--- src/rtl/sc_timer_nb.sv ---
// ----------------------------------------------------------------------------
// sc_timer_nb -- parametrised synchronous timer/counter
//
// WIDTH-bit up/down counter with a programmable terminal value, parallel
// load, preset, and one-shot or periodic operation. A two-state run/halt
// machine freezes the count after a one-shot terminal step. The
// combinational terminal-count output tc is meant to be wired to the next
// stage's cten when stages are cascaded.
//
// Optional build macro: SC_PRESCALE_EN
//   When defined, an internal PRESC_W-bit prescaler divides the count
//   enable by (psc + 1) and the psc port is present. When undefined there is
//   no prescaler and no psc port, and the counter may step on every cycle.
//
// Parameters:
//   WIDTH    counter width in bits (2..32)
//   PRESC_W  prescaler width (used only with SC_PRESCALE_EN)
//
// Ports:
//   clk      in   rising-edge clock
//   clr      in   synchronous active-low reset
//   prs      in   synchronous active-low preset (out <= max_val)
//   cten     in   count enable
//   up       in   direction: 1 = up, 0 = down
//   ld       in   synchronous parallel load strobe
//   din      in   load value
//   max_val  in   terminal value counting up / reload value counting down
//   oneshot  in   1 = halt at terminal, 0 = periodic wrap
//   psc      in   prescale divisor minus 1 (SC_PRESCALE_EN only)
//   out      out  current count (registered)
//   tc       out  terminal count (combinational)
//   done     out  sticky one-shot completion flag (registered)
// ----------------------------------------------------------------------------
module sc_timer_nb #(
    parameter int unsigned WIDTH   = 8,
    parameter int unsigned PRESC_W = 4
) (
    input  logic               clk,
    input  logic               clr,
    input  logic               prs,
    input  logic               cten,
    input  logic               up,
    input  logic               ld,
    input  logic [WIDTH-1:0]   din,
    input  logic [WIDTH-1:0]   max_val,
    input  logic               oneshot,
`ifdef SC_PRESCALE_EN
    input  logic [PRESC_W-1:0] psc,
`endif
    output logic [WIDTH-1:0]   out,
    output logic               tc,
    output logic               done
);

    typedef enum logic {
        RUN  = 1'b0,
        HALT = 1'b1
    } state_e;

    state_e             state_q, state_d;
    logic [WIDTH-1:0]   out_q,   out_d;
    logic               done_q,  done_d;

    logic               tick;
    logic               step;
    logic               terminal;

`ifdef SC_PRESCALE_EN
    logic [PRESC_W-1:0] presc_q, presc_d;

    // The step fires on the cycle the prescaler sits at psc; the same edge
    // returns the prescaler to zero.
    assign tick = (presc_q == psc);
`else
    // No prescaler is built; this comparison is constant 1.
    assign tick = (PRESC_W != 0);
`endif

    // Counting up, anything at or above max_val is terminal so that a load
    // beyond the terminal value still wraps instead of running to 2^WIDTH.
    assign terminal = up ? (out_q >= max_val) : (out_q == '0);
    assign step     = (state_q == RUN) && cten && tick;

    // ------------------------------------------------------------------
    // State register
    // ------------------------------------------------------------------
    // NOTE: sequential state uses non-blocking assignments only, so every
    // register samples the pre-edge values of its inputs.
    always_ff @(posedge clk) begin
        if (!clr) begin
            state_q <= RUN;
            out_q   <= '0;
            done_q  <= 1'b0;
`ifdef SC_PRESCALE_EN
            presc_q <= '0;
`endif
        end else begin
            state_q <= state_d;
            out_q   <= out_d;
            done_q  <= done_d;
`ifdef SC_PRESCALE_EN
            presc_q <= presc_d;
`endif
        end
    end

    // ------------------------------------------------------------------
    // Next-state logic: prs > ld > count step (clr handled in the register)
    // ------------------------------------------------------------------
    // NOTE: every signal driven here gets a hold default first, which keeps
    // the block purely combinational with no inferred latches.
    always_comb begin
        state_d = state_q;
        out_d   = out_q;
        done_d  = done_q;
`ifdef SC_PRESCALE_EN
        presc_d = presc_q;
`endif

        if (!prs) begin
            out_d   = max_val;
            state_d = RUN;
            done_d  = 1'b0;
`ifdef SC_PRESCALE_EN
            presc_d = '0;
`endif
        end else if (ld) begin
            // A load consumes the cycle: no count step even with cten=1.
            out_d   = din;
            state_d = RUN;
            done_d  = 1'b0;
`ifdef SC_PRESCALE_EN
            presc_d = '0;
`endif
        end else begin
`ifdef SC_PRESCALE_EN
            if ((state_q == RUN) && cten) begin
                presc_d = tick ? '0 : presc_q + PRESC_W'(1);
            end
`endif
            if (step) begin
                if (!terminal) begin
                    out_d = up ? out_q + WIDTH'(1) : out_q - WIDTH'(1);
                end else if (!oneshot) begin
                    out_d = up ? '0 : max_val;
                end else begin
                    // One-shot terminal: count freezes, flag sticks until
                    // the next ld/prs/clr.
                    state_d = HALT;
                    done_d  = 1'b1;
                end
            end
        end
    end

    // ------------------------------------------------------------------
    // Outputs
    // ------------------------------------------------------------------
    // tc is zero-latency so a cascaded stage steps on the same edge; the
    // clr term forces it low while the block is held in reset.
    always_comb begin
        tc   = step && terminal && clr;
        out  = out_q;
        done = done_q;
    end

endmodule

--- config.mk ---
export PLATFORM = asap7
export DESIGN_NAME = sc_timer_nb
export DESIGN_NICKNAME = d
export VERILOG_FILES = /design/src/rtl/sc_timer_nb.sv
export SDC_FILE = /design/constraint.sdc
export NUM_CORES = 1
export LEC_CHECK = 0
export ABC_CLOCK_PERIOD_IN_PS = 750
export BUFFER_PORTS_ARGS = -buffer_cell BUFx2_ASAP7_75t_R
export CAP_MARGIN = 20
export CORE_ASPECT_RATIO = 1.25
export CORE_UTILIZATION = 45
export CORNER = WC
export DETAILED_ROUTE_END_ITERATION = 6
export PLACE_DENSITY = 0.78
export SLEW_MARGIN = 10
export SYNTH_ARGS = -nofsm -noshare
export SYNTH_HDL_FRONTEND = slang
export SYNTH_SLANG_ARGS = --single-unit
export TNS_END_PERCENT = 1
--- constraint.sdc ---
# times in ps, capacitances in fF
create_clock -name clk -period 750 [get_ports clk]
set_input_delay 150 -clock clk [delete_from_list [all_inputs] [get_ports clk]]
set_output_delay 150 -clock clk [all_outputs]
set_load 2 [all_outputs]
# [After elaboration in Yosys (flattened, before gate mapping)]
# Cells that the tools add are included.
[classes] muxes=8 n_reduce_logical=7 bitwise_logic=3 eq_ne=2 addsub=2 order_cmp=1
[ops] op="8-bit two-way mux" count=7
[ops] op="8-bit by 1-bit adder with 8-bit output, second input constant" count=1
[ops] op="8-bit >= comparator" count=1
[ops] op="8-bit zero test" count=1
[ops] op="8-bit by 1-bit subtractor with 8-bit output, second input constant" count=1
[ops] op="4-bit inequality test, second input constant" count=1
[ops] op="1-bit logical AND" count=3
[ops] op="3-bit by 1-bit inequality test with 1-bit output, second input constant" count=1
[ops] op="1-bit inverter" count=3
[ops] op="3-bit AND reduction" count=1
[ops] op="3-bit OR reduction" count=1
[ops] op="2-bit AND reduction" count=1
[ops] op="1-bit two-way mux" count=1
[totals] word_cells=25 output_inout_bits=10 inputBits=23 reg_bits=9

# [Depth between registers and ports, before layout]
# Gate-level depths: netlist of run 1.
[logic_depth] depth_word=6 mapped_depth=10 depth_no_buf=8

# [Worst setup path before layout of run 1]
# Ideal clock, no wire load.
[synth_timing] path_type="input port to output port" start="input max_val[7]" end="output tc" slack_ps=168.1 required_ps=600.0 cell_stages=7 arrival_ps=431.9 n_path_buf=0 path_cell_list="XOR2x2 -> AND5x1 -> AND2x2 -> AOI21x1 -> AND2x2 -> INVx1 -> AND4x1"
[synth_between] elab_chain_cells=4
[synth_rtl] element="start: declaration" line_no="45" source="input logic [WIDTH-1:0] max_val,"
[synth_rtl] element="8-bit >= comparator" line_no="81" source="assign terminal = up ? (out_q >= max_val) : (out_q == '0);"
[synth_rtl] element="1-bit two-way mux" line_no="81"
[synth_rtl] element="1-bit logical AND (2 in a row)" line_no="162" source="tc = step && terminal && clr;"
[synth_rtl] element="end: declaration" line_no="51" source="output logic tc,"
# Every way passes these cells.

# [Worst setup path after layout of run 1]
[layout_timing] start="register out_q[4], in the netlist out[4]" end="output tc"
[layout_between] elab_chain_cells=4 word_cells_on_any_way=5 cone_classes="order compare: 1; mux: 1; reduce/logical: 3"
[layout_rtl] element="start: declaration" line_no="61" source="logic [WIDTH-1:0] out_q, out_d;"
[layout_rtl] element="start signal: assignment" line_no="99" source="out_q <= out_d;"
[layout_rtl] element="8-bit >= comparator / 8-bit zero test (equally long branches)" line_no="81"
[layout_rtl] element="1-bit two-way mux *" line_no="81"
[layout_rtl] element="1-bit logical AND * (2 in a row)" line_no="162"
# Every way passes the cells marked *; elsewhere a longest branch is shown, timed or not.

==> results of run 1 <==
[worst register-to-register path, delay by kind of cell (launching register included)]
kind,cells,stage delay (ps)
simple gates,4,251
compound gates,2,175
flops,1,134
[cell families after synthesis]
family,Yosys count,share of synthesized area (%)
AOI/OAI and AO/OA,42,27.5
DFF,9,15.0
xor gates and xnor gates,9,8.49
adders and majority gates,3,2.75
buffers and inverters,33,16.8
and+or+nand+nor,54,29.5
[cell usage after synthesis, drive strengths merged]
library cell  count  area [sq um]
OAI21             3         0.350
NAND2            13          1.14
XOR2              3         0.510
XNOR2             6         0.977
FA                1         0.204
AO22              1         0.131
INV              17         0.773
DFFHQN            9          2.62
OA211            10          1.17
OR2               1        0.0875
OR5               1         0.117
BUF              16          2.17
AOI21             3         0.350
OA21              5         0.510
OAI22             2         0.292
NOR2              5         0.437
OR4               1         0.102
AND5              5         0.583
AND3              5         0.437
AO21              9         0.787
MAJ               2         0.277
NAND3             1         0.160
AND4              8         0.875
OR3               5         0.437
AO32              4         0.467
AO221             5         0.758
AND2              9         0.787
[state kept, by name, summed over array words and instances, names as in the netlist]
signal,count
out,8
done,1
[final timing paths]
check               from  endpoint  slack (ps)  depth (start not counted)
setup / recovery  out[4]        tc          65                          8
hold / removal      done      done         114                          2
setup reg to reg  out[1]    out[2]         169                          6
hold reg to reg     done      done         114                          2
[layout make-up]
cell class	count	area [sq um]	share of cell area, %
multi-input cells	108	11.9	61.3
flip-flops and latches	9	2.62	13.5
repair buffers	33	2.41	12.3
well taps	50	1.46	7.48
inverters	17	0.773	3.96
clock buffers	4	0.292	1.50
[metal layers]
layer	up-vias	global-route usage, %	part of all wire, %
M6	0	0	0
M7	-	0	0
M4	8	2.78	11
M1	572	-	-
M2	757	14.4	35
M5	0	0.812	1.3
M3	92	15.0	52
[power groups by stage]
stage               clock network, mW  registers [mW]  logic [mW]
finish                        0.00852          0.0151      0.0247
global route                  0.00883          0.0152      0.0257
CTS                           0.00848          0.0151      0.0246
detailed placement                  0          0.0154      0.0245
global placement                    0          0.0154      0.0243
floorplan                           0          0.0137      0.0246
[layout by cell type (no fill, tap or decap), types with 2 or more instances in the layout]
| master | instances |
|---|---|
| AND2x2 | 9 |
| AND3x1 | 5 |
| AND4x1 | 4 |
| AND4x2 | 4 |
| AND5x1 | 5 |
| AO21x1 | 9 |
| AO221x1 | 3 |
| AO221x2 | 2 |
| AO32x1 | 4 |
| AOI21x1 | 3 |
| BUFx2 | 37 |
| DFFHQNx1 | 9 |
| INVx1 | 15 |
| INVx2 | 2 |
| NAND2x1 | 13 |
| NOR2x1 | 5 |
| OA211x2 | 10 |
| OA21x2 | 5 |
| OAI21x1 | 3 |
| OAI22x1 | 2 |
| OR3x1 | 5 |
| XNOR2x2 | 5 |
| XOR2x1 | 2 |
[metrics by stage]
step / util (%) / setup slack, ps / hold slack (ps) / total power [mW] / std cells
global placement: 51.6 / 103 / 114 / 0.0397 / 217
global route: 52.4 / 47.7 / 117 / 0.0497 / 221
detailed placement: 51.6 / 99.6 / 114 / 0.0400 / 217
floorplan: - / 168 / 106 / 0.0383 / 150
CTS: 52.4 / 68.1 / 114 / 0.0482 / 221
finish: 52.4 / 64.8 / 114 / 0.0482 / 221
==> run metrics, run 1 <==
Final HPWL DP=309 microns; clk sink count=9; CP max stage delay=141 ps; slowest CP cell=DFFHQNx1; drt via density=6.47; total die area=68.0 sq um; critical path class=flop to output port; IO Port Bufs=32; post-synthesis sequential area ratio=15.0%; CP cell instances=XOR2x1, AND5x1, AND2x2, AOI21x1, AND2x2, INVx1, AND4x1, BUFx2; Cell Rows=25; setup TNS=0 ps; Synth Register Bits=9; Ys Warns=1; Synth cell types=38; number of setup buffers added after CTS=0; Fmax=1460 MHz; CTS Root Cell=BUFx2; max cap viols=0; per-cell routed wire length=1.70 microns; Mean Syn Cell Area=0.117 sq um; Required @ worst endpoint=600 ps; CTS Hold Buffers Added=0; status=completed; CTS clk-pin slew, worst paths=29 ps; Final ANT Viol Nets=0; routed wire length=376 microns; Clock Power Share=17.7%; CTS tree=done; crit-path most repeated cell=AND2x2; FILL cells=between 200 and 250; Worst Clk Skew=about 5.4 ps; Syn Inst Count=150; design area=between 15 and 20 sq um; critical path's top delay family=simple AND/OR/NAND/NOR gates; Initial Util=a little under half; worst slew pin tran=209 ps; largest net degree at the start of global routing=17; relative slew slack=34.6%; number of diodes=0; M4 Routed Length=~42 microns; vias=around 1400; grt total ovfl=0; mapped cell area=~18 sq um; H-tree depth=1; Max Root-Sink Buffers=2; Internal Power=around 0.030 mW; placed cell areas=19.2 sq um; number of remaining DRC errors=0; synth-to-layout area growth=11.3%; Placeable Area=approximately 37 sq um; share of layout cells above drive strength 1=45.6%; number of global-route vias before repair=1334; power per cell area=about 2500 mW/mm^2; nets=196; crit end category=output port; Initial DRC Count=40; Tcrit/Tclk final=91.4%; GPL Wtd Cong=roughly 0.51; RSZ-0062 raised after global routing=false; DR pass1 iterations=2; Crit path arrival time=~540 ps; endpoints failing hold=0; Crit Path Max Fanout=10; Tmin final=slightly below 700 ps; switching power=0.0178 mW; Logic pwr share=roughly half; CTS buffer count=3; Die X=7.58 microns; Buf+Inv Stages, Crit Path=2; sequential share of power=31.2%; post_cts resized=0; LEAKAGE=206 nW; syn nets=around 170; GR Util All Layers=6.88%; # setup viols final=0; WL M2=~130 microns; first-pass GRT wire length=612 microns; I/O pins=33; Setup crit start kind=flop; VDD IR max=0.940 mV; Hold Path Class=flop to flop; Die Y-Extent=8.97 microns; M3 wire length=195 microns; Slew Viols, Final=0; latest clock arrival within the worst-skew pair=59 ps; sw frac=between 30 and 40%
(Power assumes the default switching activity.)
==> inputs of run 2 (changes only) <==
--- a/config.mk
+++ b/config.mk
@@ -8,11 +8,10 @@
 export ABC_CLOCK_PERIOD_IN_PS = 750
 export BUFFER_PORTS_ARGS = -buffer_cell BUFx2_ASAP7_75t_R
 export CAP_MARGIN = 20
-export CORE_ASPECT_RATIO = 1.25
 export CORE_UTILIZATION = 45
 export CORNER = WC
 export DETAILED_ROUTE_END_ITERATION = 6
-export PLACE_DENSITY = 0.78
+export PLACE_DENSITY = 0.7
 export SLEW_MARGIN = 10
 export SYNTH_ARGS = -nofsm -noshare
 export SYNTH_HDL_FRONTEND = slang
==> run metrics, run 2 (same netlist as run 1, synthesis figures left out) <==
status=completed; GPL Wtd Cong=0.504 (-1.9%); final worst setup slack=62.1 ps (-2.69 ps); total die area=67.8 sq um (-0.24%); Slew Viols, Final=0 (unchanged); FILL cells=205 (-3.8%); commonest non-fill, non-tap cells in the layout=BUFx2 (37), INVx1 (15), NAND2x1 (13), OA211x2 (10); Max Root-Sink Buffers=2 (unchanged); routed wire length=386 microns (+2.7%); number of setup buffers added after CTS=0 (unchanged); critical path class=flop to output port; LEAKAGE=206 nW (unchanged); Final HPWL DP=300 microns (-3.1%); Initial DRC Count=47 (+18%); crit end category=output port; Die Y-Extent=8.24 microns (-8.2%); Required @ worst endpoint=600 ps (about the same); dpl cells=211 (-2.8%); max FFs per register=8 (unchanged); latest clock arrival within the worst-skew pair=59 ps (about the same); RSZ-0062 raised after global routing=false; synth-to-layout area growth=10.3%; Worst Clk Skew=4.13 ps (-1.26 ps); Setup crit start kind=flop; Finished Core Util=52.4% (-0.060 points); Tcrit/Tclk final=91.7% (+0.36 points); CTS clk-pin slew, worst paths=31 ps (+2 ps); Clock Power Share=17.7% (about the same); power per cell area=2490 mW/mm^2 (+0.77%); design area=19.3 sq um (-0.90%); critical path's top delay family=simple AND/OR/NAND/NOR gates; Initial Util=47.5% (+0.37 points); IO Port Bufs=32 (unchanged); Crit Path Max Fanout=10 (unchanged); drt via density=6.82 (+5.5%); nets=196 (unchanged); GR Util All Layers=7.51% (+0.63 points); commonest non-fill, non-tap cell in the layout=BUFx2; DR pass1 iterations=4 (+2); grt total ovfl=0 (unchanged); share of layout cells above drive strength 1=45.6% (unchanged); first-pass GRT wire length=642 microns (+4.9%); slowest CP cell=DFFHQNx1; switching power=0.0177 mW (-0.35%); post_cts resized=0 (unchanged); H-tree depth=1 (unchanged); sw frac=36.8% (-0.081 points); clk sink count=9 (unchanged); VDD IR max=0.704 mV (-25%); Final Non-Filler Cells=215 (-2.7%); Final ANT Viol Nets=0 (unchanged); max cap viols=0 (unchanged); Buf+Inv Stages, Crit Path=2 (unchanged); CTS buffer count=3 (unchanged); area of the multi-input gates=11.9 sq um (unchanged); number of diodes=0 (unchanged); relative slew slack=33.4% (-1.3 points); Register Area=2.62 sq um (unchanged); setup TNS=0 ps (unchanged); CTS Root Cell=BUFx2; Internal Power=0.0302 mW (about the same); Logic pwr share=51.2% (about the same); Cell Rows=22 (-12%); CP cell instances=XOR2x1, AND5x1, AND2x2, AOI21x1, AND2x2, INVx1, AND4x1, BUFx2; # setup viols final=0 (unchanged); worst slew pin tran=213 ps (+4.07 ps); Fmax=1450 MHz (-0.39%); Crit path arrival time=538 ps (+3 ps); CTS Hold Buffers Added=0 (unchanged); placed cell areas=19.0 sq um (-0.91%); CTS tree=done; I/O pins=33 (unchanged); Tmin final=688 ps (+2.69 ps); Placeable Area=36.9 sq um (-0.78%); vias=1467 (+2.7%); Die X=8.24 microns (+8.7%); Place WS=99.4 ps (-0.206 ps); largest net degree at the start of global routing=17 (unchanged); number of remaining DRC errors=0 (unchanged); CP max stage delay=139 ps (-2 ps); number of global-route vias before repair=1399 (+4.9%); per-cell routed wire length=1.80 microns (+5.5%); Largest Register=out; crit-path most repeated cell=AND2x2; endpoints failing hold=0 (unchanged); Hold Path Class=flop to flop; sequential share of power=31.1% (about the same)
run 2: cell counts in the layout (fill, tap and decap cells not counted):
Identical to the previous run, type by type.
run 2: area by class of cell:
class                      count  share of cell area (%)
inverter                      17                    4.00
multi-input combinational    108                    61.8
clock buffer                   4                    1.51
tap                           44                    6.64
timing repair buffer          33                    12.5
sequential                     9                    13.6
run 2: power groups by stage:
stage	clock network [mW]	registers [mW]	logic, mW
CTS	0.00857	0.0150	0.0247
global route	0.00900	0.0152	0.0258
finish	0.00852	0.0150	0.0246
floorplan	0	0.0137	0.0246
global placement	0	0.0154	0.0243
detailed placement	0	0.0154	0.0246
run 2: worst register-to-register path, stage delays in order, from the launching register on:
cell	delay, ps
DFFHQNx1	128
AND4x2	85
AND4x1	96
NOR2x1	42
AOI21x1	107
AO221x1	71
AND3x1	37
run 2: worst paths after layout:
path	start	end	slack, ps	cells after the start
hold reg to reg	done	done	111	2
setup / recovery	out[4]	tc	62	8
setup reg to reg	out[5]	out[2]	168	6
hold / removal	done	done	111	2
run 2: stage by stage:
step / power (mW) / hold WS (ps)
6_report: 0.0482 / 111
5_1_grt: 0.0500 / 119
4_1_cts: 0.0483 / 112
3_5_place_dp: 0.0400 / 111
3_3_place_gp: 0.0397 / 112
2_1_floorplan: 0.0383 / 106
run 2: layer usage:
layer	global-route usage [%]	wire, microns
M7	0	0
M6	0	0
M5	2.00	13
M3	14.8	184
M4	3.26	50
M2	16.5	138
==> inputs of run 3 (changes only) <==
--- a/config.mk
+++ b/config.mk
@@ -8,10 +8,10 @@
 export ABC_CLOCK_PERIOD_IN_PS = 750
 export BUFFER_PORTS_ARGS = -buffer_cell BUFx2_ASAP7_75t_R
 export CAP_MARGIN = 20
-export CORE_UTILIZATION = 45
+export CORE_UTILIZATION = 48
 export CORNER = WC
 export DETAILED_ROUTE_END_ITERATION = 6
-export PLACE_DENSITY = 0.7
+export PLACE_DENSITY = 0.74
 export SLEW_MARGIN = 10
 export SYNTH_ARGS = -nofsm -noshare
 export SYNTH_HDL_FRONTEND = slang
==> run metrics, run 3 (same netlist as run 1, synthesis figures left out) <==
Final Non-Filler Cells=214 (-0.47%); Initial DRC Count=33 (-30%); CTS tree=done; Die X=8.04 microns (-2.4%); setup TNS=0 ps (unchanged); status=completed; power per cell area=2500 mW/mm^2 (+0.18%); max FFs per register=8 (unchanged); clk sink count=9 (unchanged); post_cts resized=0 (unchanged); placed cell areas=19.0 sq um (-0.38%); share of layout cells above drive strength 1=45.3% (-0.32 points); CTS buffer count=3 (unchanged); endpoints failing hold=0 (unchanged); worst setup path startpoint=out[4]; Fmax=1460 MHz (+0.71%); first-pass GRT wire length=627 microns (-2.3%); drt via density=6.82 (about the same); Placeable Area=35.6 sq um (-3.5%); LEAKAGE=205 nW (-0.49%); crit end category=output port; Hold Path Class=flop to flop; RSZ-0062 raised after global routing=false; Required @ worst endpoint=600 ps (about the same); CTS Hold Buffers Added=0 (unchanged); Cell Rows=22 (unchanged); Worst Clk Skew=3.87 ps (-0.257 ps); number of setup buffers added after CTS=0 (unchanged); Max Root-Sink Buffers=2 (unchanged); relative slew slack=32.6% (-0.71 points); Largest Register=out; area of the multi-input gates=11.9 sq um (unchanged); CTS Root Cell=BUFx2; latest clock arrival within the worst-skew pair=58 ps (about the same); GPL Wtd Cong=0.509 (+0.97%); worst hold start=done; max cap viols=0 (unchanged); worst slew pin tran=216 ps (+2.29 ps); I/O pins=33 (unchanged); Register Area=2.62 sq um (unchanged); nets=195 (-0.51%); Logic pwr share=50.6% (-0.6 points); Initial Util=49.2% (+1.7 points); number of remaining DRC errors=0 (unchanged); total die area=64.6 sq um (-4.7%); GR Util All Layers=7.41% (-0.095 points); synth-to-layout area growth=9.91%; sequential share of power=32.0% (+0.9 points); critical path class=flop to output port; FILL cells=199 (-2.9%); H-tree depth=1 (unchanged); Clock Power Share=17.5% (-0.2 points); DR pass1 iterations=3 (-1); commonest non-fill, non-tap cells in the layout=BUFx2 (36), INVx1 (15), NAND2x1 (13), OA211x2 (10); final hold slack=113 ps (+1.25 ps); Final HPWL DP=297 microns (-0.70%); Setup crit start kind=flop; VDD IR max=0.659 mV (-6.5%); Slew Viols, Final=0 (unchanged); per-cell routed wire length=1.78 microns (-0.83%); vias=1459 (-0.55%); Final ANT Viol Nets=0 (unchanged); Crit path arrival time=533 ps (-5 ps); design area=19.2 sq um (-0.38%); Crit Path Max Fanout=10 (unchanged); IO Port Bufs=32 (unchanged); grt total ovfl=0 (unchanged); switching power=0.0177 mW (about the same); number of diodes=0 (unchanged); sw frac=36.9% (+0.050 points); number of global-route vias before repair=1420 (+1.5%); Die Y-Extent=8.04 microns (-2.4%); Tmin final=683 ps (-4.83 ps); routed wire length=381 microns (-1.3%); largest net degree at the start of global routing=17 (unchanged); Internal Power=0.0301 mW (-0.28%); Reg-to-Reg Start=out[0]; dpl cells=210 (-0.47%); commonest non-fill, non-tap cell in the layout=BUFx2; CTS clk-pin slew, worst paths=29 ps (-2 ps); # setup viols final=0 (unchanged); Tcrit/Tclk final=91.1% (-0.64 points)
-- run 3: cell count changes in the layout (fill, tap and decap cells not counted), sizes merged --
cell / previous run / this run
BUF: 37 / 36
-- run 3: stage by stage --
step	power, mW	utilization, %	setup WS [ps]
after global placement	0.0396	53.2	101
after global routing	0.0496	54.1	47.1
after CTS	0.0480	54.1	66.2
after detailed placement	0.0398	53.2	96.8
after floorplan	0.0383	-	168
final	0.0481	54.1	67.0
-- run 3: worst max-delay path, cell delays in order (launching register included) --
cell and delay [ps]:
DFFHQNx1 137, XOR2x1 54, AND5x1 68, AND2x2 35, AOI21x1 34, AND2x2 50
INVx1 15, AND4x1 46, BUFx2 34
-- run 3: worst paths after layout --
check | to | slack (ps) | cells after the start
worst max-delay path | tc | 67 | 8
worst min-delay path | done | 113 | 2
worst max register to register | out[2] | 167 | 6
worst min register to register | done | 113 | 2
-- run 3: power by group through the flow --
| stage | combinational [mW] | clock, mW | sequential [mW] |
|---|---|---|---|
| 2_1_floorplan | 0.0246 | 0 | 0.0137 |
| 4_1_cts | 0.0242 | 0.00836 | 0.0154 |
| 6_report | 0.0243 | 0.00839 | 0.0154 |
| 3_3_place_gp | 0.0239 | 0 | 0.0157 |
| 5_1_grt | 0.0253 | 0.00878 | 0.0155 |
| 3_5_place_dp | 0.0241 | 0 | 0.0157 |
-- run 3: area by class of cell --
| class | instances | area share (%) |
|---|---|---|
| Clock buffer | 4 | 1.52 |
| Inverter | 17 | 4.02 |
| Sequential cell | 9 | 13.6 |
| Multi-Input combinational cell | 108 | 62.0 |
| Timing Repair Buffer | 32 | 12.1 |
| Tap cell | 44 | 6.67 |
-- run 3: layer usage --
| metal | routed length (microns) | part of all wire, % | vias up | track usage, % |
|---|---|---|---|---|
| M2 | 139 | 36 | 764 | 15.3 |
| M5 | 13 | 3.4 | 0 | 2.91 |
| M6 | 0 | 0 | 0 | 0 |
| M7 | 0 | 0 | - | 0 |
| M4 | 50 | 13 | 15 | 3.46 |
| M3 | 177 | 46 | 107 | 14.6 |
| M1 | - | - | 573 | - |
